--- src/rtl/stack_pkg.sv ---
// Shared types for the operand stack: command encodings, trap codes, FSM states.
// Latency: n/a (types and pure functions only).
// Backpressure: n/a.
package stack_pkg;

  typedef enum logic [2:0] {
    CMD_NOP  = 3'b000,
    CMD_PUSH = 3'b001,
    CMD_POP  = 3'b010,
    CMD_BIN  = 3'b011,
    CMD_UNI  = 3'b100,
    CMD_IMM  = 3'b101,
    CMD_DUP  = 3'b110,
    CMD_SWAP = 3'b111
  } stack_cmd_t;

  localparam logic [1:0] ERR_NONE  = 2'b00;
  localparam logic [1:0] ERR_UNDER = 2'b01;
  localparam logic [1:0] ERR_OVER  = 2'b10;

  typedef enum logic {
    RUN   = 1'b0,
    ERROR = 1'b1
  } stack_state_t;

  // Number of live entries a command must find on the stack.
  function automatic logic [1:0] min_entries(stack_cmd_t c);
    case (c)
      CMD_BIN, CMD_SWAP:                   min_entries = 2'd2;
      CMD_POP, CMD_UNI, CMD_IMM, CMD_DUP:  min_entries = 2'd1;
      default:                             min_entries = 2'd0;
    endcase
  endfunction

  // Commands that add one entry and therefore cannot run on a full stack.
  function automatic logic grows(stack_cmd_t c);
    grows = (c == CMD_PUSH) || (c == CMD_DUP);
  endfunction

endpackage

--- src/rtl/operand_stack_if.sv ---
// Command / ALU / status bundle between the stack machine controller and the operand stack.
// Latency: wires only.
// Backpressure: cmd_ready from the stack gates cmd_valid from the controller.
// Ports: master = controller+ALU side (drives cmd, imm, err_clear, alu_result);
//        slave  = operand stack (drives cmd_ready, operands, tos/count/flags, error).
interface operand_stack_if #(
  parameter int REG_BITS = 32,
  parameter int DEPTH    = 16
);
  import stack_pkg::*;

  localparam int CW = $clog2(DEPTH + 1);

  logic                cmd_valid;
  logic                cmd_ready;
  stack_cmd_t          cmd;
  logic [REG_BITS-1:0] imm;
  logic                err_clear;
  logic [REG_BITS-1:0] operand1;
  logic [REG_BITS-1:0] operand2;
  logic                alu_src;
  logic [REG_BITS-1:0] alu_result;
  logic [REG_BITS-1:0] tos;
  logic [CW-1:0]       count;
  logic                empty;
  logic                full;
  logic                error;
  logic [1:0]          err_code;

  modport master (
    output cmd_valid, cmd, imm, err_clear, alu_result,
    input  cmd_ready, operand1, operand2, alu_src,
    input  tos, count, empty, full, error, err_code
  );

  modport slave (
    input  cmd_valid, cmd, imm, err_clear, alu_result,
    output cmd_ready, operand1, operand2, alu_src,
    output tos, count, empty, full, error, err_code
  );

endinterface

--- src/rtl/stack_regfile.sv ---
// Stack storage: DEPTH x REG_BITS array, two async read ports, two sync write ports.
// Latency: reads combinational, writes visible after the rising edge.
// Backpressure: none; caller guarantees the two write addresses differ when both fire.
// Ports: clk; rd0/rd1 address->data; we0/wa0/wd0 main write; we1/wa1/wd1 second write (SWAP only).
module stack_regfile #(
  parameter int REG_BITS = 32,
  parameter int DEPTH    = 16,
  parameter int AW       = (DEPTH > 1) ? $clog2(DEPTH) : 1
) (
  input  logic                clk,
  input  logic [AW-1:0]       rd0_addr,
  output logic [REG_BITS-1:0] rd0_data,
  input  logic [AW-1:0]       rd1_addr,
  output logic [REG_BITS-1:0] rd1_data,
  input  logic                we0,
  input  logic [AW-1:0]       wa0,
  input  logic [REG_BITS-1:0] wd0,
  input  logic                we1,
  input  logic [AW-1:0]       wa1,
  input  logic [REG_BITS-1:0] wd1
);

  // Contents are deliberately not reset; the count register decides what is live.
  logic [REG_BITS-1:0] mem [DEPTH];

  assign rd0_data = mem[rd0_addr];
  assign rd1_data = mem[rd1_addr];

  always_ff @(posedge clk) begin
    if (we0) mem[wa0] <= wd0;
    if (we1) mem[wa1] <= wd1;
  end

endmodule

--- src/rtl/operand_stack.sv ---
// Operand stack for the single-cycle ALU: presents TOS/NOS operands, writes alu_result back, traps under/overflow.
// Latency: operands combinational from cmd; tos/count/flags update one edge after acceptance.
// Backpressure: cmd_ready=1 in RUN (one command per cycle); 0 in ERROR until err_clear.
// Ports: clk, reset (sync, active-high); bus = operand_stack_if.slave (command, ALU and status signals).
module operand_stack
  import stack_pkg::*;
#(
  parameter int REG_BITS = 32,
  parameter int DEPTH    = 16
) (
  input  logic           clk,
  input  logic           reset,
  operand_stack_if.slave bus
);

  localparam int AW = (DEPTH > 1) ? $clog2(DEPTH) : 1;
  localparam int CW = $clog2(DEPTH + 1);

  localparam logic [CW-1:0] ONE      = CW'(1);
  localparam logic [CW-1:0] TWO      = CW'(2);
  localparam logic [CW-1:0] FULL_CNT = CW'(DEPTH);

  logic [CW-1:0]       count_q, count_d;
  stack_state_t        state_q, state_d;
  logic [1:0]          err_code_q, err_code_d;

  logic                has1, has2, is_full;
  logic [AW-1:0]       tos_addr, nos_addr, push_addr;
  logic [REG_BITS-1:0] tos_raw, nos_raw, tos_val, nos_val;

  logic                accept, under, over, trap, exec;

  logic                we0, we1;
  logic [AW-1:0]       wa0, wa1;
  logic [REG_BITS-1:0] wd0, wd1;

  // ---------------------------------------------------------------------------
  // Addressing: the stack grows upward from entry 0, TOS lives at count-1.
  // Addresses are clamped to 0 when the slot does not exist so the array is
  // never indexed out of range; the value is then masked to 0 below.
  // ---------------------------------------------------------------------------
  assign has1    = (count_q >= ONE);
  assign has2    = (count_q >= TWO);
  assign is_full = (count_q == FULL_CNT);

  assign tos_addr  = has1 ? AW'(count_q - ONE) : '0;
  assign nos_addr  = has2 ? AW'(count_q - TWO) : '0;
  assign push_addr = is_full ? '0 : AW'(count_q);

  stack_regfile #(
    .REG_BITS (REG_BITS),
    .DEPTH    (DEPTH),
    .AW       (AW)
  ) u_regfile (
    .clk      (clk),
    .rd0_addr (tos_addr),
    .rd0_data (tos_raw),
    .rd1_addr (nos_addr),
    .rd1_data (nos_raw),
    .we0      (we0 & ~reset),
    .wa0      (wa0),
    .wd0      (wd0),
    .we1      (we1 & ~reset),
    .wa1      (wa1),
    .wd1      (wd1)
  );

  assign tos_val = has1 ? tos_raw : '0;
  assign nos_val = has2 ? nos_raw : '0;

  // ---------------------------------------------------------------------------
  // Handshake and trap detection. A trapping command is accepted (it consumes
  // the handshake) but has no effect on storage or count.
  // ---------------------------------------------------------------------------
  assign bus.cmd_ready = (state_q == RUN);
  assign accept        = bus.cmd_valid & bus.cmd_ready;
  assign under         = (count_q < CW'(min_entries(bus.cmd)));
  assign over          = grows(bus.cmd) & is_full;
  assign trap          = accept & (under | over);
  assign exec          = accept & ~(under | over);

  // ---------------------------------------------------------------------------
  // Command execution: write-port controls and next count.
  // ---------------------------------------------------------------------------
  always_comb begin
    we0     = 1'b0;
    wa0     = tos_addr;
    wd0     = '0;
    we1     = 1'b0;
    wa1     = nos_addr;
    wd1     = '0;
    count_d = count_q;
    if (exec) begin
      case (bus.cmd)
        CMD_PUSH: begin
          we0     = 1'b1;
          wa0     = push_addr;
          wd0     = bus.imm;
          count_d = count_q + ONE;
        end
        CMD_POP: begin
          count_d = count_q - ONE;
        end
        CMD_BIN: begin
          // Both operands are consumed; the result lands where NOS was.
          we0     = 1'b1;
          wa0     = nos_addr;
          wd0     = bus.alu_result;
          count_d = count_q - ONE;
        end
        CMD_UNI, CMD_IMM: begin
          we0 = 1'b1;
          wa0 = tos_addr;
          wd0 = bus.alu_result;
        end
        CMD_DUP: begin
          we0     = 1'b1;
          wa0     = push_addr;
          wd0     = tos_val;
          count_d = count_q + ONE;
        end
        CMD_SWAP: begin
          we0 = 1'b1;
          wa0 = tos_addr;
          wd0 = nos_val;
          we1 = 1'b1;
          wa1 = nos_addr;
          wd1 = tos_val;
        end
        default: ;
      endcase
    end
  end

  // ---------------------------------------------------------------------------
  // Error FSM: RUN accepts commands; ERROR holds off the handshake until the
  // controller acknowledges with err_clear.
  // ---------------------------------------------------------------------------
  always_comb begin
    state_d    = state_q;
    err_code_d = err_code_q;
    case (state_q)
      RUN: begin
        if (trap) begin
          state_d    = ERROR;
          err_code_d = under ? ERR_UNDER : ERR_OVER;
        end
      end
      ERROR: begin
        if (bus.err_clear) begin
          state_d    = RUN;
          err_code_d = ERR_NONE;
        end
      end
      default: begin
        state_d    = RUN;
        err_code_d = ERR_NONE;
      end
    endcase
  end

  always_ff @(posedge clk) begin
    if (reset) begin
      count_q    <= '0;
      state_q    <= RUN;
      err_code_q <= ERR_NONE;
    end else begin
      count_q    <= count_d;
      state_q    <= state_d;
      err_code_q <= err_code_d;
    end
  end

  // ---------------------------------------------------------------------------
  // Operand mux: purely a function of current stack contents and cmd, so the
  // ALU result is ready to be written back at the same edge.
  // ---------------------------------------------------------------------------
  always_comb begin
    bus.operand1 = '0;
    bus.operand2 = '0;
    bus.alu_src  = 1'b0;
    case (bus.cmd)
      CMD_BIN: begin
        bus.operand1 = nos_val;
        bus.operand2 = tos_val;
      end
      CMD_UNI: begin
        bus.operand1 = tos_val;
      end
      CMD_IMM: begin
        bus.operand1 = tos_val;
        bus.operand2 = bus.imm;
        bus.alu_src  = 1'b1;
      end
      default: ;
    endcase
  end

  // Status outputs.
  assign bus.tos      = tos_val;
  assign bus.count    = count_q;
  assign bus.empty    = (count_q == '0);
  assign bus.full     = is_full;
  assign bus.error    = (state_q == ERROR);
  assign bus.err_code = err_code_q;

endmodule

--- src/flat_wrapper.sv ---
// flat-port wrapper written by rule: the top's interface ports become plain ports
module operand_stack_flat import stack_pkg::*;
#(
  parameter int REG_BITS = 32,
  parameter int DEPTH    = 16
)
  (clk, reset, bus_cmd_valid, bus_cmd, bus_imm, bus_err_clear, bus_alu_result, bus_cmd_ready, bus_operand1, bus_operand2, bus_alu_src, bus_tos, bus_count, bus_empty, bus_full, bus_error, bus_err_code);
  operand_stack_if #(.REG_BITS(REG_BITS), .DEPTH(DEPTH)) bus_i ();
  input  logic clk;
  input  logic reset;
  input wire logic [$bits(bus_i.cmd_valid)-1:0] bus_cmd_valid;
  input wire logic [$bits(bus_i.cmd)-1:0] bus_cmd;
  input wire logic [$bits(bus_i.imm)-1:0] bus_imm;
  input wire logic [$bits(bus_i.err_clear)-1:0] bus_err_clear;
  input wire logic [$bits(bus_i.alu_result)-1:0] bus_alu_result;
  output wire logic [$bits(bus_i.cmd_ready)-1:0] bus_cmd_ready;
  output wire logic [$bits(bus_i.operand1)-1:0] bus_operand1;
  output wire logic [$bits(bus_i.operand2)-1:0] bus_operand2;
  output wire logic [$bits(bus_i.alu_src)-1:0] bus_alu_src;
  output wire logic [$bits(bus_i.tos)-1:0] bus_tos;
  output wire logic [$bits(bus_i.count)-1:0] bus_count;
  output wire logic [$bits(bus_i.empty)-1:0] bus_empty;
  output wire logic [$bits(bus_i.full)-1:0] bus_full;
  output wire logic [$bits(bus_i.error)-1:0] bus_error;
  output wire logic [$bits(bus_i.err_code)-1:0] bus_err_code;
  assign bus_i.cmd_valid = bus_cmd_valid;
  assign bus_i.cmd = bus_cmd;
  assign bus_i.imm = bus_imm;
  assign bus_i.err_clear = bus_err_clear;
  assign bus_i.alu_result = bus_alu_result;
  assign bus_cmd_ready = bus_i.cmd_ready;
  assign bus_operand1 = bus_i.operand1;
  assign bus_operand2 = bus_i.operand2;
  assign bus_alu_src = bus_i.alu_src;
  assign bus_tos = bus_i.tos;
  assign bus_count = bus_i.count;
  assign bus_empty = bus_i.empty;
  assign bus_full = bus_i.full;
  assign bus_error = bus_i.error;
  assign bus_err_code = bus_i.err_code;
  operand_stack #(.REG_BITS(REG_BITS), .DEPTH(DEPTH)) u_core (.clk(clk), .reset(reset), .bus(bus_i));
endmodule
--- config.mk ---
export PLATFORM = asap7
export DESIGN_NAME = operand_stack_flat
export DESIGN_NICKNAME = d
export VERILOG_FILES = /design/src/rtl/stack_pkg.sv /design/src/rtl/operand_stack_if.sv /design/src/rtl/stack_regfile.sv /design/src/rtl/operand_stack.sv /design/src/flat_wrapper.sv
export SDC_FILE = /design/constraint.sdc
export NUM_CORES = 1
export LEC_CHECK = 0
export BUFFER_PORTS_ARGS = -buffer_cell BUFx2_ASAP7_75t_R
export CORE_AREA = 1 1 53.5 43.2
export CORNER = TC
export CTS_CLUSTER_SIZE = 10
export DETAILED_ROUTE_END_ITERATION = 10
export DIE_AREA = 0 0 54.5 44.2
export GPL_TIMING_DRIVEN = 0
export PLACE_DENSITY_LB_ADDON = 0.3
export SYNTH_ARGS = -nofsm -noshare
export SYNTH_HDL_FRONTEND = slang
export SYNTH_HIERARCHICAL = 1
export SYNTH_MINIMUM_KEEP_SIZE = 0
export SYNTH_SLANG_ARGS = --single-unit
--- constraint.sdc ---
# times in ps, capacitances in fF
create_clock -name clk -period 1610 [get_ports clk]
set_input_delay 80.5 -clock clk [delete_from_list [all_inputs] [get_ports clk]]
set_output_delay 80.5 -clock clk [all_outputs]
set_load 2 [all_outputs]
--- asap7_excerpts/config.mk ---
# From asap7/config.mk (excerpt)
# A value set with ?= is a default, which the design's own settings replace.
export DONT_USE_CELLS          = *x1p*_ASAP7* *xp*_ASAP7*
export DONT_USE_CELLS          += SDF* ICG*
export IO_PLACER_H             ?= M4
export IO_PLACER_V             ?= M5
export PLACE_DENSITY ?= 0.60
export MIN_ROUTING_LAYER       ?= M2
export MIN_CLK_ROUTING_LAYER   ?= M4
export MAX_ROUTING_LAYER       ?= M7
--- asap7_excerpts/tech.lef ---
# From asap7/lef/asap7_tech_1x_201209.lef (excerpt)
LAYER M2
  TYPE ROUTING ;
  DIRECTION HORIZONTAL ;
  WIDTH 0.018 ;
  PITCH 0.045 0.036 ;
END M2
LAYER M3
  TYPE ROUTING ;
  DIRECTION VERTICAL ;
  PITCH 0.036 ;
  WIDTH 0.018 ;
END M3
LAYER M4
  TYPE ROUTING ;
  DIRECTION HORIZONTAL ;
  PITCH 0.048 ;
  WIDTH 0.024 ;
END M4
LAYER M5
  TYPE ROUTING ;
  DIRECTION VERTICAL ;
  PITCH 0.048 ;
  WIDTH 0.024 ;
END M5
LAYER M6
  TYPE ROUTING ;
  DIRECTION HORIZONTAL ;
  PITCH 0.064 ;
  WIDTH 0.032 ;
END M6
LAYER M7
  TYPE ROUTING ;
  DIRECTION VERTICAL ;
  PITCH 0.064 ;
  WIDTH 0.032 ;
  TYPE ROUTING ;
  DIRECTION VERTICAL ;
END M7
# From asap7/lef/asap7sc7p5t_28_R_1x_220121a.lef (excerpt)
SITE asap7sc7p5t
  CLASS CORE ;
  SIZE 0.054 BY 0.270 ;
END asap7sc7p5t
--- asap7_excerpts/setRC.tcl ---
# From asap7/setRC.tcl (excerpt)
# Resistance in kohm and capacitance in fF, per um of wire. Final timing uses extracted values instead.
set_layer_rc -layer M2 -resistance 4.62311E-02 -capacitance 1.84542E-01
set_layer_rc -layer M3 -resistance 3.63251E-02 -capacitance 1.53955E-01
set_layer_rc -layer M4 -resistance 2.03083E-02 -capacitance 1.89434E-01
set_layer_rc -layer M5 -resistance 1.93005E-02 -capacitance 1.71593E-01
set_layer_rc -layer M6 -resistance 1.18619E-02 -capacitance 1.76146E-01
set_layer_rc -layer M7 -resistance 1.25311E-02 -capacitance 1.47030E-01
set_wire_rc -signal -resistance 3.23151E-02 -capacitance 1.73323E-01
set_wire_rc -clock -resistance 5.13971E-02 -capacitance 1.44549E-01
--- asap7_excerpts/cells.lib ---
/* Excerpt of the cell library that the flow read, with its values unchanged. Cells: for some kinds
   of gate, the type with the most instances after synthesis of the first run. It also covers part
   of the worst setup path after layout of the first run. Delay tables are given for some arcs of
   that path, cut to the rows and columns near its slews and loads. Of an arc's conditions, only
   those that set its delay on the path are kept. Units and nominal conditions, the same in each
   file, are given once. Other cells, attributes and tables are omitted. */
/* asap7/lib/NLDM/asap7sc7p5t_AO_RVT_TT_nldm_211120.lib.gz */
library (asap7sc7p5t_AO_RVT_TT_nldm_211120) {
  delay_model : table_lookup;
  capacitive_load_unit (1,ff);
  leakage_power_unit : "1pW";
  time_unit : "1ps";
  voltage_unit : "1V";
  nom_temperature : 25;
  nom_voltage : 0.7;
  operating_conditions (PVT_0P7V_25C) {
    process : 1;
    temperature : 25;
    voltage : 0.7;
  }
  lu_table_template (delay_template_7x7_x1) {
    variable_1 : input_net_transition;
    variable_2 : total_output_net_capacitance;
  }
  cell (AO32x1_ASAP7_75t_R) {
    area : 0.11664;
    pin (Y) {
      direction : output;
      function : "(A1 * A2 * A3) + (B1 * B2)";
      timing () {
        related_pin : "B1";
        timing_sense : positive_unate;
        timing_type : combinational;
        when : "(A1 * A2 * !A3 * B2)";
        cell_fall (delay_template_7x7_x1) {
          index_1 ("5, 10, 20, 40");
          index_2 ("0.72, 1.44, 2.88");
          values ( \
            "28.1341, 31.5512, 37.2721", \
            "29.5465, 33.0748, 38.6973", \
            "32.463, 35.9005, 41.6236", \
            "38.9899, 42.4135, 48.0494" \
          );
        }
      }
    }
    pin (A1) {
      direction : input;
      capacitance : 0.502399;
    }
    pin (A2) {
      direction : input;
      capacitance : 0.416872;
    }
    pin (A3) {
      direction : input;
      capacitance : 0.465327;
    }
    pin (B1) {
      direction : input;
      capacitance : 0.443051;
    }
    pin (B2) {
      direction : input;
      capacitance : 0.401133;
    }
  }
}
/* asap7/lib/NLDM/asap7sc7p5t_INVBUF_RVT_TT_nldm_220122.lib.gz */
library (asap7sc7p5t_INVBUF_RVT_TT_nldm_211120) {
  lu_table_template (delay_template_7x7_x1) {
    variable_1 : input_net_transition;
    variable_2 : total_output_net_capacitance;
  }
  cell (BUFx2_ASAP7_75t_R) {
    area : 0.0729;
    leakage_power () {
      value : 136.426;
    }
    pin (Y) {
      direction : output;
      function : "A";
      timing () {
        related_pin : "A";
        timing_sense : positive_unate;
        timing_type : combinational;
        cell_fall (delay_template_7x7_x1) {
          index_1 ("10, 20, 40, 80");
          index_2 ("1.44, 2.88, 5.76, 11.52, 23.04, 46.08");
          values ( \
            "20.1543, 23.2247, 28.4881, 38.1668, 57.0363, 94.5265", \
            "23.8343, 26.8191, 32.0155, 41.7962, 60.6564, 98.2173", \
            "30.2713, 33.4216, 38.7057, 48.4234, 67.1997, 104.667", \
            "39.1506, 42.5447, 48.1008, 57.9234, 76.8625, 114.324" \
          );
        }
      }
    }
    pin (A) {
      direction : input;
      capacitance : 0.534279;
    }
  }
  cell (BUFx6f_ASAP7_75t_R) {
    area : 0.1458;
    pin (Y) {
      direction : output;
      function : "A";
      timing () {
        related_pin : "A";
        timing_sense : positive_unate;
        timing_type : combinational;
        cell_rise (delay_template_7x7_x1) {
          index_1 ("10, 20, 40");
          index_2 ("5.76, 11.52");
          values ( \
            "18.8364, 23.095", \
            "22.1322, 26.3731", \
            "27.1907, 31.4782" \
          );
        }
      }
    }
    pin (A) {
      direction : input;
      capacitance : 1.20287;
    }
  }
  cell (INVx1_ASAP7_75t_R) {
    area : 0.04374;
    leakage_power () {
      value : 51.1588;
    }
    pin (Y) {
      direction : output;
      function : "!A";
    }
    pin (A) {
      direction : input;
      capacitance : 0.619928;
    }
  }
}
/* asap7/lib/NLDM/asap7sc7p5t_OA_RVT_TT_nldm_211120.lib.gz */
library (asap7sc7p5t_OA_RVT_TT_nldm_211120) {
  lu_table_template (delay_template_7x7_x1) {
    variable_1 : input_net_transition;
    variable_2 : total_output_net_capacitance;
  }
  cell (OA211x2_ASAP7_75t_R) {
    area : 0.11664;
    leakage_power () {
      value : 158.446;
    }
    pin (Y) {
      direction : output;
      function : "(A1 * B * C) + (A2 * B * C)";
    }
    pin (A1) {
      direction : input;
      capacitance : 0.488092;
    }
    pin (A2) {
      direction : input;
      capacitance : 0.516908;
    }
    pin (B) {
      direction : input;
      capacitance : 0.393812;
    }
    pin (C) {
      direction : input;
      capacitance : 0.404454;
    }
  }
  cell (OA33x2_ASAP7_75t_R) {
    area : 0.1458;
    pin (Y) {
      direction : output;
      function : "(A1 * B1) + (A1 * B2) + (A1 * B3) + (A2 * B1) + (A2 * B2) + (A2 * B3) + (A3 * B1) + (A3 * B2) + (A3 * B3)";
      timing () {
        related_pin : "B1";
        timing_sense : positive_unate;
        timing_type : combinational;
        when : "(A1 * !A2 * !A3 * !B2 * !B3)";
        cell_fall (delay_template_7x7_x1) {
          index_1 ("10, 20, 40");
          index_2 ("1.44, 2.88");
          values ( \
            "38.4157, 43.1058", \
            "40.2446, 44.9277", \
            "43.8988, 48.5719" \
          );
        }
      }
    }
    pin (A1) {
      direction : input;
      capacitance : 0.515753;
    }
    pin (A2) {
      direction : input;
      capacitance : 0.48583;
    }
    pin (A3) {
      direction : input;
      capacitance : 0.550441;
    }
    pin (B1) {
      direction : input;
      capacitance : 0.548862;
    }
    pin (B2) {
      direction : input;
      capacitance : 0.529477;
    }
    pin (B3) {
      direction : input;
      capacitance : 0.585068;
    }
  }
}
/* asap7/lib/NLDM/asap7sc7p5t_SEQ_RVT_TT_nldm_220123.lib */
library (asap7sc7p5t_SEQ_RVT_TT_nldm_220123) {
  lu_table_template (delay_template_7x7) {
    variable_1 : input_net_transition;
    variable_2 : total_output_net_capacitance;
  }
  cell (DFFHQNx1_ASAP7_75t_R) {
    area : 0.2916;
    leakage_power () {
      value : 229.737;
    }
    pin (QN) {
      direction : output;
      function : "IQN";
      timing () {
        related_pin : "CLK";
        timing_sense : non_unate;
        timing_type : rising_edge;
        cell_rise (delay_template_7x7) {
          index_1 ("10, 20");
          index_2 ("0.72, 1.44, 2.88");
          values ( \
            "48.6113, 53.4897, 61.4278", \
            "51.8696, 56.7494, 64.6866" \
          );
        }
      }
    }
    pin (CLK) {
      direction : input;
      capacitance : 0.474736;
    }
    pin (D) {
      direction : input;
      capacitance : 0.558822;
    }
    ff (IQN,IQNN) {
      clocked_on : "CLK";
      next_state : "!D";
    }
  }
}
/* asap7/lib/NLDM/asap7sc7p5t_SIMPLE_RVT_TT_nldm_211120.lib.gz */
library (asap7sc7p5t_SIMPLE_RVT_TT_nldm_211120) {
  lu_table_template (delay_template_7x7_x1) {
    variable_1 : input_net_transition;
    variable_2 : total_output_net_capacitance;
  }
  cell (AND4x1_ASAP7_75t_R) {
    area : 0.10206;
    pin (Y) {
      direction : output;
      function : "(A * B * C * D)";
      timing () {
        related_pin : "C";
        timing_sense : positive_unate;
        timing_type : combinational;
        cell_rise (delay_template_7x7_x1) {
          index_1 ("10, 20");
          index_2 ("1.44, 2.88, 5.76");
          values ( \
            "34.2981, 41.2794, 53.57", \
            "36.1195, 43.0939, 55.3747" \
          );
        }
      }
    }
    pin (A) {
      direction : input;
      capacitance : 0.59462;
    }
    pin (B) {
      direction : input;
      capacitance : 0.552521;
    }
    pin (C) {
      direction : input;
      capacitance : 0.549304;
    }
    pin (D) {
      direction : input;
      capacitance : 0.567779;
    }
  }
  cell (NAND2x1_ASAP7_75t_R) {
    area : 0.08748;
    leakage_power () {
      value : 91.2355;
    }
    pin (Y) {
      direction : output;
      function : "(!A) + (!B)";
      timing () {
        related_pin : "B";
        timing_sense : negative_unate;
        timing_type : combinational;
        cell_fall (delay_template_7x7_x1) {
          index_1 ("10, 20, 40");
          index_2 ("5.76, 11.52");
          values ( \
            "22.6994, 39.1016", \
            "25.9856, 42.3784", \
            "32.7547, 49.335" \
          );
        }
      }
    }
    pin (A) {
      direction : input;
      capacitance : 0.990183;
    }
    pin (B) {
      direction : input;
      capacitance : 0.990331;
    }
  }
}
### After elaboration in Yosys (flattened, before gate mapping)

Memory sizes are Yosys's and may differ from the RTL's.
Cells that the tools add are included.

* flip-flop bits (word level): 8
* bits in latches: 0
* memory bits (writable): 512
* ROM bits: 0
* bits of input ports: 71
* output and inout bits: 108
* logic and storage cells: 73
* memories: 1

Memories
* u_core.u_regfile.mem: words 16, width 32, read ports 2, clocked after memory_dff 0, wr ports 2, line stack_regfile.sv:24 `logic [REG_BITS-1:0] mem [DEPTH];`

* add/subtract/negate cells: 3
* multipliers: 0
* divide/modulo/power cells: 0
* order comparisons: 3
* eq/ne operators: 10
* shift operators: 0
* multiplexer cells: 31
* bitwise logic cells: 10
* reduce and logical (&&, ||, !) cells: 12

Operator list (number)
* $mux W32: 5
* $pmux W32 S2: 2
* $pmux W32 S4: 1
* $mux W4: 4
* $eq A3 B3 Y1 const B: 4
* $mux W1: 11
* $pmux W5 S2: 1
* $pmux W2 S2: 2
* $pmux W4 S2: 1
* $reduce_or A2 Y1: 4
* $and A1 B1 Y1: 6
* $eq A3 B2 Y1 const B: 2
* $mux W2: 3
* $reduce_or A6 Y1: 1
* $add A5 B1 Y5 const B: 1
* $eq A5 B5 Y1 const B: 1
* $ge A5 B1 Y1 const B: 1
* $ge A5 B2 Y1 const B: 1
* $logic_not A5 Y1: 1
* $lt A5 B2 Y1: 1
* $sub A5 B1 Y5 const B: 1
* $ne A2 B2 Y1 const B: 2
* $reduce_and A2 Y1: 2
* $reduce_or A4 Y1: 1
* other kinds (8): 10

### Longest topological paths before layout

Gate-level depths: netlist of the first run.

* word-level depth: 11
* depth in mapped cells: 19
* mapped depth without buffers: 13

### Hierarchy

The synthesis of the first run kept the hierarchy.

By module, submodules not included
* stack_regfile: times used 1, cells each 4563, area each 547.960 µm², sequential area each 149.299 µm²
* operand_stack: times used 1, cells each 396, area each 43.886 µm², sequential area each 2.333 µm²

### Least setup slack after synthesis of the first run

No wires, ideal clock.

* path kind: register to register
* from: register u_core.count_q[2], in the netlist u_core/bus.count[2]
* to: memory u_core.u_regfile.mem[5][30]
* setup time: 20.0 ps
* arrival time: 546.8 ps
* data required time: 1590.0 ps
* setup slack: 1043.1 ps
* stages on the path, launching flop included: 20
* period minus slack after synthesis: 566.9 ps
* cells stage by stage: DFFHQNx1 > BUFx6f > AND4x1 > NAND2x1 > BUFx2 > BUFx2 > AND2x2 > BUFx4f > BUFx3 > BUFx3 > NAND2x1 > OA211x2 > OA33x2 > AND2x2 > AND2x2 > AND2x4 > BUFx2 > INVx1 > NAND2x1 > OA31x2

RTL lines
* start, declared: line operand_stack.sv:23 `logic [CW-1:0] count_q, count_d;`
* start signal, assigned: line operand_stack.sv:168 `count_q <= count_d;`
* end, declared: line stack_regfile.sv:24

### Worst setup path in the final report of the first run

* from: register u_core.count_q[2], in the netlist u_core/bus.count[2]
* to: output bus_operand1[19]

* word-level cells in the longest chain between the ends: 5
* elaborated cells on any way between the ends: 10
* classes of those cells: add/sub (2); order compare (2); mux (5); memory (1)

RTL lines
* $ge A5 B1 Y1: line operand_stack.sv:42 `assign has1 = (count_q >= ONE);`
* $mux W4: line operand_stack.sv:46 `assign tos_addr = has1 ? AW'(count_q - ONE) : '0;`
* net u_core.tos_addr[1]: line operand_stack.sv:28 `logic [AW-1:0] tos_addr, nos_addr, push_addr;`
* $mem_v2 Z16 W32
* net u_core.tos_raw[19]: line operand_stack.sv:29 `logic [REG_BITS-1:0] tos_raw, nos_raw, tos_val, nos_val;`
* $mux W32: line operand_stack.sv:68 `assign tos_val = has1 ? tos_raw : '0;`
* $pmux W32 S2: line operand_stack.sv:182 `case (bus.cmd)`
* end, declared: line flat_wrapper.sv:17 `output wire logic [$bits(bus_i.operand1)-1:0] bus_operand1;`

The timed path passes the listed nets, and every way through them passes these cells.

### Use of the excerpt's cells after synthesis of the first run

Cells by type
* OA211x2: number 679, total area 79.199 µm²
* NAND2x1: number 541, total area 47.327 µm²
* BUFx2: number 526, total area 38.345 µm²
* DFFHQNx1: number 520, total area 151.632 µm²
* INVx1: number 473, total area 20.689 µm²
* AND4x1: number 137, total area 13.982 µm²
* OA33x2: number 128, total area 18.662 µm²
* AO32x1: number 71, total area 8.281 µm²
* BUFx6f: number 34, total area 4.957 µm²
* other types (31): number 1850, total area 208.771 µm²
* all cells: number 4959, total area 591.846 µm²

### Slew, load and delay along the final worst setup path of the first run

Extracted parasitics: loads include the wires, and delays are computed at the effective capacitance, not at the whole load.

* path kind: register to output
* clock arrival at the launching flip-flop: 101.6 ps

Arcs
* DFFHQNx1: arc CLK -> QN, edges rise -> rise, wire delay to the input 0.0 ps, input slew 12.9 ps, fanout 1, output load 1.23 fF, cell delay 53.0 ps, output arrival 154.6 ps
* BUFx6f: arc A -> Y, edges rise -> rise, wire delay to the input 0.1 ps, input slew 22.6 ps, fanout 9, output load 7.54 fF, cell delay 23.7 ps, output arrival 178.4 ps
* AND4x1: arc C -> Y, edges rise -> rise, wire delay to the input 0.8 ps, input slew 16.3 ps, fanout 3, output load 3.29 fF, cell delay 44.0 ps, output arrival 223.2 ps
* NAND2x1: arc B -> Y, edges rise -> fall, wire delay to the input 0.2 ps, input slew 37.2 ps, fanout 6, output load 7.88 fF, cell delay 36.2 ps, output arrival 259.6 ps
* BUFx2: arc A -> Y, edges fall -> fall, wire delay to the input 3.8 ps, input slew 59.7 ps, fanout 10, output load 10.34 fF, cell delay 48.9 ps, output arrival 312.3 ps
* BUFx2: arc A -> Y, edges fall -> fall, wire delay to the input 0.6 ps, input slew 44.5 ps, fanout 10, output load 12.16 fF, cell delay 48.9 ps, output arrival 361.8 ps
* AND2x2: arc A -> Y, edges fall -> fall, wire delay to the input 1.6 ps, input slew 49.6 ps, fanout 1, output load 1.14 fF, cell delay 33.7 ps, output arrival 397.1 ps
* BUFx4f: arc A -> Y, edges fall -> fall, wire delay to the input 0.1 ps, input slew 10.2 ps, fanout 8, output load 8.85 fF, cell delay 23.1 ps, output arrival 420.3 ps
* BUFx2: arc A -> Y, edges fall -> fall, wire delay to the input 4.2 ps, input slew 25.5 ps, fanout 10, output load 20.13 fF, cell delay 55.6 ps, output arrival 480.1 ps
* BUFx2: arc A -> Y, edges fall -> fall, wire delay to the input 6.0 ps, input slew 79.8 ps, fanout 10, output load 11.24 fF, cell delay 55.5 ps, output arrival 541.6 ps
* OA211x2: arc A2 -> Y, edges fall -> fall, wire delay to the input 4.5 ps, input slew 48.9 ps, fanout 1, output load 0.93 fF, cell delay 43.5 ps, output arrival 589.6 ps
* OA33x2: arc B1 -> Y, edges fall -> fall, wire delay to the input 0.1 ps, input slew 14.2 ps, fanout 1, output load 1.52 fF, cell delay 39.4 ps, output arrival 629.1 ps
* AND2x2: arc A -> Y, edges fall -> fall, wire delay to the input 0.3 ps, input slew 17.5 ps, fanout 3, output load 5.71 fF, cell delay 31.7 ps, output arrival 661.1 ps
* AND2x2: arc A -> Y, edges fall -> fall, wire delay to the input 0.3 ps, input slew 26.0 ps, fanout 3, output load 3.38 fF, cell delay 31.2 ps, output arrival 692.5 ps
* AO32x1: arc B1 -> Y, edges fall -> fall, wire delay to the input 0.7 ps, input slew 18.1 ps, fanout 1, output load 0.75 fF, cell delay 32.0 ps, output arrival 725.3 ps
* BUFx2: arc A -> Y, edges fall -> fall, wire delay to the input 0.1 ps, input slew 12.7 ps, fanout 1, output load 2.19 fF, cell delay 22.6 ps, output arrival 748.0 ps

* arrival time: 748.2 ps
* data required time: 1529.5 ps
* setup slack: 781.3 ps

==> run metrics, run 1 <==
Total GRT Usage 14.88%; port bufs 177; Crit. End Element primary output; # rows 156; Static Leakage 0.6634 µW; Avg Inst Size Synth 0.1193 µm²; YS warnings 34; most common cell after layout, fill and taps aside BUFx2; Sw Pwr 739.6 µW; top area cells in the synthesized netlist DFFHQNx1 (26%), OA211x2 (13%), NAND2x1 (8.0%), BUFx2 (6.5%), OA21x2 (4.8%); worst skew pair latency 107 ps; Max transition margin 55.07%; CP startpoint kind flip-flop; period utilization 51.47%; H-tree depth 2; crit-path max FO 10; fin util 29.18%; routed wl M3 12,970 µm; drt drc 0; Worst Min Path Start bus_err_clear; Mapped Cells 4,959; antenna-violating nets left 0; Tmin final 828.7 ps; Worst R2R Path Depth 18; count of cell types in the netlist 40; CTS tree built; vias in the first global route 48,824; fill cell count 10,310; ANT cells 0; Reg power frac 31.9%; reg2reg end u_core/u_regfile/mem[13][21]; Setup Skew 14.91 ps; Hold Path Sink u_core/bus.error; Max Clock Freq 1207 MHz; Syn Nets 5,030; max-slew violation count 0; DR WL M4 6529 µm; worst hold margin 21.96 ps; # setup viols final 0; Critical Path AT 748 ps; core area 2209 µm²; final wirelength 31,730 µm; actual transition at the worst max-transition pin 143.8 ps; NumNets Final 5,269; largest net degree at the start of global routing 17; wire length on M2 10,160 µm; Int Pwr 1290 µW; # clock sinks 520; Syn Std Cell Area 591.8 µm²; Chip Height 44.20 µm; dpl hpwl 24,040 µm; share of cells above drive strength 1 46.61%; RR Startpoint u_core/bus.count[2]; DR pass1 iterations 6; Yosys top cell area share 25.62%; initial core utilization 26.80%; area leader, netlist DFFHQNx1; first-pass GRT wire length 40,120 µm; RSZ-0062 raised after global routing false; Via density 10.87; First DRT Iteration DRCs 2,225; CP required 1530 ps; MaxCap Viol Count 0; pwr dens 3151 nW/µm²; I/O pin cnt 179; Clock Power Share 25.8%; Num CTS Buffers 57; total grt overflow 0; Via Count 61,648; die area 2409 µm²; critical path class flip-flop to primary output; Non-Filler Instances 5,669; commonest non-fill, non-tap cells in the layout BUFx2 (706), OA211x2 (679), NAND2x1 (541); R2R Setup Slk 829 ps; Root Driver BUFx16f; CTS Buffer Depth 3; TNS Setup 0 ps; Routed WL per cell 5.596 µm; Final Hold Violating Endpoints 0; Worst-path clk slew 13 ps; VDD IR-drop max 0.001464 V; Hold Crit Class input pin to flip-flop; placed cells 5,606; Gate power share 42.3%; switching share of power 36.42%; status finished, final reports clean; register area share after synthesis 25.62%; Die Wd 54.50 µm; Hold Path Stages 4; area grow syn2layout 8.878%; synthesized flop and latch total 520; GP Congestion 0.7119
flip-flops by register name, summed over array words and instances (netlist names):
register,cells
u_core/u_regfile/mem,512
u_core/bus.count,5
u_core/bus.error,1
u_core/bus.err_code,2
critical path: stages (launching register included):
cell and delay (ps):
DFFHQNx1 53, BUFx6f 24, AND4x1 44, NAND2x1 36, BUFx2 49, BUFx2 49, AND2x2 34, BUFx4f 23
BUFx2 56, BUFx2 55, OA211x2 43, OA33x2 39, AND2x2 32, AND2x2 31, AO32x1 32, BUFx2 23
routing by layer:
| metal | up-vias | GRT usage, % | part of all wire [%] |
|---|---|---|---|
| M7 | - | 0.3043 | 0.24 |
| M6 | 15 | 1.308 | 1.1 |
| M5 | 165 | 4.558 | 5.2 |
| M4 | 1254 | 10.84 | 21 |
| M3 | 8071 | 25.90 | 41 |
| M2 | 33213 | 31.56 | 32 |
| M1 | 18930 | - | - |
kinds of logic (layout without fill, tap and decap cells):
group | after synthesis | count (layout) | share of synthesized area (%)
DFF | 520 | 520 | 25.62
AOI/OAI and AO/OA | 1783 | 1783 | 37.20
and+or+nand+nor | 1515 | 1515 | 24.56
xor gates and xnor gates | 2 | 2 | 0.05420
buffers and inverters | 1139 | 1379 | 12.57
worst max path at each step:
stage                             start                            to  slack [ps]  cells past startpoint
floorplan           u_core/bus.count[2]   u_core/u_regfile/mem[5][30]        1043                     19
global placement    u_core/bus.count[2]  u_core/u_regfile/mem[13][21]         864                     18
detailed placement  u_core/bus.count[2]  u_core/u_regfile/mem[13][21]         861                     18
CTS                 u_core/bus.count[2]              bus_operand1[19]         783                     15
global route        u_core/bus.count[2]              bus_operand1[19]         768                     15
finish              u_core/bus.count[2]              bus_operand1[19]         781                     15
repair_timing:
action | in CTS | in global routing
hold buffers | 3 | 0
hold endpoints to repair | 1 | 0
setup buffers | 0 | 0
resized for setup | 0 | 0
stage by stage:
step	power [µW]	setup WS (ps)	instance area (µm²)
global placement	1476	864.0	618.5
global route	2050	767.9	644.4
finish	2031	781.3	644.4
detailed placement	1480	861.3	618.5
CTS	1993	783.3	644.4
floorplan	1275	1043	591.8
cells in the mapped netlist, drive strengths merged:
cell,count
NOR2,151
OR4,10
AO221,193
DFFHQN,520
OA211,679
OA21,279
AOI21,225
AO222,32
AO21,96
AND2,233
INV,477
OR5,162
NAND3,3
OA31,76
AND4,137
AO32,71
NAND2,543
OAI22,1
OAI21,3
OR2,75
OA33,128
AND5,92
XNOR2,2
AND3,50
BUF,662
OR3,59
layout make-up:
cell class | count | area, µm² | share of cell area [%]
plain buffers | 662 | 53.48 | 8.299
clock buffers | 57 | 24.35 | 3.779
clock inverters | 3 | 1.371 | 0.2127
inverters | 477 | 20.94 | 3.249
multi-input cells | 3300 | 365.8 | 56.77
flip-flops and latches | 520 | 151.6 | 23.53
well taps | 470 | 13.71 | 2.127
repair buffers | 180 | 13.12 | 2.036
power by group through the flow:
stage / Sequential [µW] / Combinational [µW] / Clock [µW]
after CTS: 643 / 830 / 520
after global placement: 653 / 823 / 0
final: 647 / 859 / 524
after detailed placement: 653 / 827 / 0
after floorplan: 634 / 641 / 0
after global routing: 649 / 865 / 535
(Power assumes the default switching activity.)
==> run 2: changes to the inputs <==
--- a/config.mk
+++ b/config.mk
@@ -5,12 +5,13 @@
 export SDC_FILE = /design/constraint.sdc
 export NUM_CORES = 1
 export LEC_CHECK = 0
+export ABC_AREA = 1
 export BUFFER_PORTS_ARGS = -buffer_cell BUFx2_ASAP7_75t_R
-export CORE_AREA = 1 1 53.5 43.2
+export CORE_AREA = 1 1 58.9 47.5
 export CORNER = TC
 export CTS_CLUSTER_SIZE = 10
 export DETAILED_ROUTE_END_ITERATION = 10
-export DIE_AREA = 0 0 54.5 44.2
+export DIE_AREA = 0 0 59.9 48.5
 export GPL_TIMING_DRIVEN = 0
 export PLACE_DENSITY_LB_ADDON = 0.3
 export SYNTH_ARGS = -nofsm -noshare
==> constraint.sdc (replaced) <==
# times in ps, capacitances in fF
create_clock -name clk -period 730 [get_ports clk]
set_input_delay 36.5 -clock clk [delete_from_list [all_inputs] [get_ports clk]]
set_output_delay 36.5 -clock clk [all_outputs]
set_load 2 [all_outputs]
==> run 2 against run 1 <==
Against the previous run:
- sequential power rose by 55%
- count of clock-buffer cells in the layout grew 2
- register-to-register slack got worse by 820 ps
- critical path type is now flip-flop to flip-flop
- worst hold slack got worse by 11 ps
- largest power group is now clock
- utilization shrank 0.20 points
- sequential share of layout area fell by 3.9 points
==> run metrics, run 2 <==
Avg Inst Size Synth 0.1175 µm²; die area 2905 µm²; YS warnings 34; FF+latch area 151.6 µm²; VDD IR-drop max 0.002780 V; critical path class flip-flop to flip-flop; CP required 805 ps; Static Leakage 0.8104 µW; DR WL M4 7053 µm; antenna-violating nets left 0; CP cell instances BUFx6f > NOR2x1 > INVx1 > AND2x2 > NOR2x1 > BUFx3 > BUFx2 > BUFx2 > OAI21x1 > AOI21x1 > NAND2x1 > NAND2x1 > AND2x4 > NAND2x1 > AOI21x1 > BUFx3 > INVx2 > AOI21x1 > NOR2x1 > OAI21x1; slowest stage cell, crit path BUFx2; ys async rst share 0%; count of cell types in the netlist 37; CP startpoint kind flip-flop; worst slack, placed -24.41 ps; port bufs 174; top layer used by detailed routing M7; DR pass1 iterations 7; fill cell count 12,252; Hold Crit Class input pin to flip-flop; Critical Path AT 795 ps; Syn Nets 6,192; Top reg by flops u_core/u_regfile/mem; CTS Buffer Depth 3; Chip Height 48.50 µm; ANT cells 0; largest net degree at the start of global routing 15; ys flop type DFFHQNx1; initial core utilization 26.94%; Commonest cells post-synth AOI21x1 (1,172), NOR2x1 (779), OAI21x1 (763); drt drc 0; register area share after synthesis 21.08%; GP Congestion 0.6960; actual transition at the worst max-transition pin 147.3 ps; Total GRT Usage 14.34%; TNS Setup 0 ps; Crit. End Element flip-flop; MaxCap Viol Count 0; Via Count 65,905; Max Clock Freq 1389 MHz; status finished, final reports clean; Worst-path clk slew 12 ps; area grow syn2layout 7.545%; routed wl M3 15,430 µm; post-route cell area 773.7 µm²; core area 2670 µm²; Setup Skew 12.58 ps; # setup viols final 0; vias in the first global route 53,196; CTS tree built; Routed WL per cell 5.294 µm; Max transition margin 53.98%; NumNets Final 6,440; commonest non-fill, non-tap cells in the layout AOI21x1 (1,172), NOR2x1 (779), OAI21x1 (763); most common cell in the netlist AOI21x1; Pwr Total 3245 µW; Largest stage delay, worst path 79 ps; Num CTS Buffers 57; max-slew violation count 0; area leader, netlist DFFHQNx1; Yosys top cell area share 21.08%; Post-Place Cell Area 747.1 µm²; most common cell after layout, fill and taps aside AOI21x1; total grt overflow 0; pwr dens 4194 nW/µm²; I/O pin cnt 179; Tmin final 719.9 ps; Final Hold Violating Endpoints 0; Syn Std Cell Area 719.4 µm²; Die Wd 59.90 µm; Mapped Cells 6,121; max reg flops 512; synthesized flop and latch total 520; crit-path max FO 10; worst skew pair latency 101 ps; first-pass GRT wire length 46,200 µm; Root Driver BUFx16f; share of cells above drive strength 1 17.58%; # rows 171; period utilization 98.62%; top area cells in the synthesized netlist DFFHQNx1 (21%), AOI21x1 (19%), OAI21x1 (12%), NAND3x1 (12%), NOR2x1 (9.5%); # clock sinks 520; dpl hpwl 27,410 µm; H-tree depth 2; First DRT Iteration DRCs 1,156; final wirelength 36,450 µm; final setup margin 10.11 ps; RSZ-0062 raised after global routing false; wire length on M2 12,320 µm; Via density 9.572; Multi-input gate area 487.8 µm²
run 2: changes by cell type in the layout (fill, tap and decap cells not counted), sizes merged, moves of 133 or more:
cell	delta
AO221	-193
OA21	-175
AND2	-176
OA211	-679
AOI21	+947
NOR2	+645
OR5	-162
OAI21	+760
INV	+133
NAND3	+520
run 2: repair_timing:
action,in CTS,in global routing
setup buffers,0,0
hold buffers,15,0
endpoints found under the setup margin,13,36
resized for setup,3,5
gates cloned,0,0
hold endpoints to repair,14,0
run 2: worst paths after layout:
check / from / endpoint / slack [ps] / cells after the start
min reg2reg: u_core/bus.err_code[0] / u_core/bus.err_code[0] / 78 / 3
max: u_core/bus.count[0] / u_core/u_regfile/mem[13][26] / 10 / 20
min: bus_alu_result[7] / u_core/u_regfile/mem[2][7] / 11 / 6
max reg2reg: u_core/bus.count[0] / u_core/u_regfile/mem[13][26] / 10 / 20
run 2: final cells by class:
class	count	area share (%)
clock inverter	1	0.01885
clock buffer	59	3.260
sequential	520	19.60
inverter	609	3.496
multi-input combinational	4353	63.06
buffer	639	6.848
tap	515	1.941
timing repair buffer	189	1.781
run 2: cell families after synthesis:
group,synth area share [%]
and+or+nand+nor,31.31
xor gates and xnor gates,0.04459
buffers and inverters,11.11
DFF,21.08
AOI/OAI and AO/OA,36.45
run 2: worst max-delay path: cells and delay by family, from the launching register on:
family | cells | cell delay (ps)
buffers and inverters | 7 | 301
flip-flops | 1 | 51
AND/OR/NAND/NOR | 8 | 193
AO/OA/AOI/OAI | 5 | 103
run 2: through the flow:
stage / cells / utilization (%) / hold WS [ps]
2_1_floorplan: 6121 / - / 50.82
6_report: 6885 / 28.97 / 10.90
4_1_cts: 6885 / 28.97 / 0.4906
5_1_grt: 6885 / 28.97 / 7.922
3_5_place_dp: 6810 / 27.98 / 69.85
3_3_place_gp: 6810 / 27.98 / 69.44
run 2: power by group:
group | internal [µW] | switching [µW] | total, µW
Combinational | 337 | 726 | 1060
Clock | 783 | 394 | 1180
Sequential | 942 | 62.3 | 1000
Total | 2060 | 1180 | 3240
run 2: layer usage:
layer,global-route usage (%),vias to the layer above
M7,0.1849,-
M6,0,14
M5,3.296,97
M4,10.68,974
M3,25.91,7071
M2,30.78,37018
M1,-,20731
==> run 3: changes to the inputs <==
==> constraint.sdc (replaced) <==
# times in ps, capacitances in fF
create_clock -name clk -period 800 [get_ports clk]
set_input_delay 40 -clock clk [delete_from_list [all_inputs] [get_ports clk]]
set_output_delay 40 -clock clk [all_outputs]
set_load 2 [all_outputs]
==> run 3 against run 2 <==
Against the previous run:
- register-to-register slack better by 2 ps
- via count down 0.17%
- sequential share of layout area about the same
- final cell count down 0.10%
- clock skew up 0.70 ps
- die area unchanged
- highest routed layer unchanged
- flip-flop and latch count unchanged
- power down 8.7%
- global-route usage about the same
- critical path depth up 1
- utilization about the same
==> run metrics, run 3 (synthesized netlist as in run 2, its figures left out) <==
ANT cells 0; RR Startpoint u_core/bus.count[1]; period utilization 98.53%; VDD IR-drop max 0.002533 V; GP Congestion 0.6960; RSZ-0062 raised after global routing false; CTS Hold Bufs 8; Critical Path AT 867 ps; core area 2670 µm²; max-slew violation count 0; Max Clock Freq 1269 MHz; I/O pin cnt 179; Die Wd 59.90 µm; antenna-violating nets left 0; Hold Path Stages 6; Routed WL per cell 5.297 µm; Total GRT Usage 14.34%; initial core utilization 26.94%; total grt overflow 0; vias in the first global route 53,146; area grow syn2layout 7.458%; Via density 9.566; first-pass GRT wire length 46,190 µm; Worst Min Path Start bus_alu_result[11]; most common cell after layout, fill and taps aside AOI21x1; Final Hold Violating Endpoints 0; MaxCap Viol Count 0; # clock sinks 520; drt drc 0; Chip Height 48.50 µm; port bufs 174; post_cts resized 0; Via Count 65,796; CTS Buffer Depth 3; post-route cell area 773.0 µm²; Hold Crit Class input pin to flip-flop; fill cell count 12,256; Tmin final 788.3 ps; # rows 171; status finished, final reports clean; post-CTS setup buffers 0; die area 2905 µm²; pwr dens 3831 nW/µm²; Worst R2R Path Depth 21; TNS Setup 0 ps; dpl hpwl 27,410 µm; Crit. End Element flip-flop; Max transition margin 50.44%; largest net degree at the start of global routing 15; worst hold margin 15.54 ps; max reg flops 512; Setup Skew 13.28 ps; share of cells above drive strength 1 17.40%; Post-Place Cell Area 747.1 µm²; critical path class flip-flop to flip-flop; commonest non-fill, non-tap cells in the layout AOI21x1 (1,172), NOR2x1 (779), OAI21x1 (763); First DRT Iteration DRCs 1,191; Worst-path clk slew 13 ps; Critical Path Source u_core/bus.count[1]; H-tree depth 2; Pwr Total 2962 µW; DR pass1 iterations 6; R2R Setup Slk 12 ps; CP required 879 ps; actual transition at the worst max-transition pin 158.6 ps; final wirelength 36,430 µm; crit-path max FO 10; reg2reg end u_core/u_regfile/mem[3][25]; Hold Path Sink u_core/u_regfile/mem[4][11]; Top reg by flops u_core/u_regfile/mem; Root Driver BUFx16f; CP startpoint kind flip-flop; Static Leakage 0.8095 µW; CTS tree built; # setup viols final 0; NumNets Final 6,433; worst skew pair latency 101 ps; Num CTS Buffers 57
[run 3: changes by cell type in the layout (fill, tap and decap cells not counted), sizes merged]
cell  delta
BUF      -7
[run 3: layout make-up]
cell class,instances,area (µm²),share of cell area [%]
multi-input combinational,4353,487.8,63.11
sequential,520,151.6,19.61
buffer,639,52.97,6.852
inverter,609,26.94,3.485
clock buffer,59,25.22,3.263
tap,515,15.02,1.943
timing repair buffer,182,13.27,1.716
clock inverter,1,0.1458,0.01886
[run 3: how the worst max path moves through the flow]
| stage | to | slack (ps) | cells after the start |
|---|---|---|---|
| global placement | u_core/u_regfile/mem[3][25] | 50 | 21 |
| floorplan | u_core/u_regfile/mem[9][25] | 244 | 21 |
| finish | u_core/u_regfile/mem[3][25] | 12 | 21 |
| detailed placement | u_core/u_regfile/mem[3][25] | 46 | 21 |
| global route | u_core/u_regfile/mem[3][25] | 2 | 21 |
| CTS | u_core/u_regfile/mem[3][25] | 41 | 21 |
[run 3: per-layer routing]
metal | vias up | wire length (µm) | GRT usage, %
M1 | 20717 | - | -
M4 | 972 | 7094 | 10.67
M7 | - | 63 | 0.1849
M6 | 16 | 69 | 0
M5 | 94 | 1402 | 3.297
M2 | 36994 | 12350 | 30.78
M3 | 7003 | 15450 | 25.89
[run 3: power by group]
part,leakage [µW],internal [µW],switching [µW]
Combinational,0.654,308,663
Clock,0.0414,714,360
Sequential,0.114,859,57.1
Total,0.810,1880,1080
[run 3: stage by stage]
step	setup WS (ps)	std cells	utilization, %
final	11.74	6878	28.95
after CTS	41.34	6878	28.95
after floorplan	244.2	6121	-
after detailed placement	45.59	6810	27.98
after global routing	2.330	6878	28.95
after global placement	50.04	6810	27.98
[run 3: worst max-delay path: stages (launching register included)]
cell and delay, ps:
DFFHQNx1 52, BUFx6f 27, NAND2x2 27, NOR2x2 26, INVx1 16, BUFx3 31, OAI21x1 15, INVx1 49
BUFx2 53, INVx1 40, BUFx3 57, AOI21x1 26, NAND2x1 25, NAND2x1 25, AO32x1 32, AOI21x1 12
AOI21x1 15, BUFx2 58, INVx1 76, AOI21x1 46, AOI21x1 19, OAI21x1 16
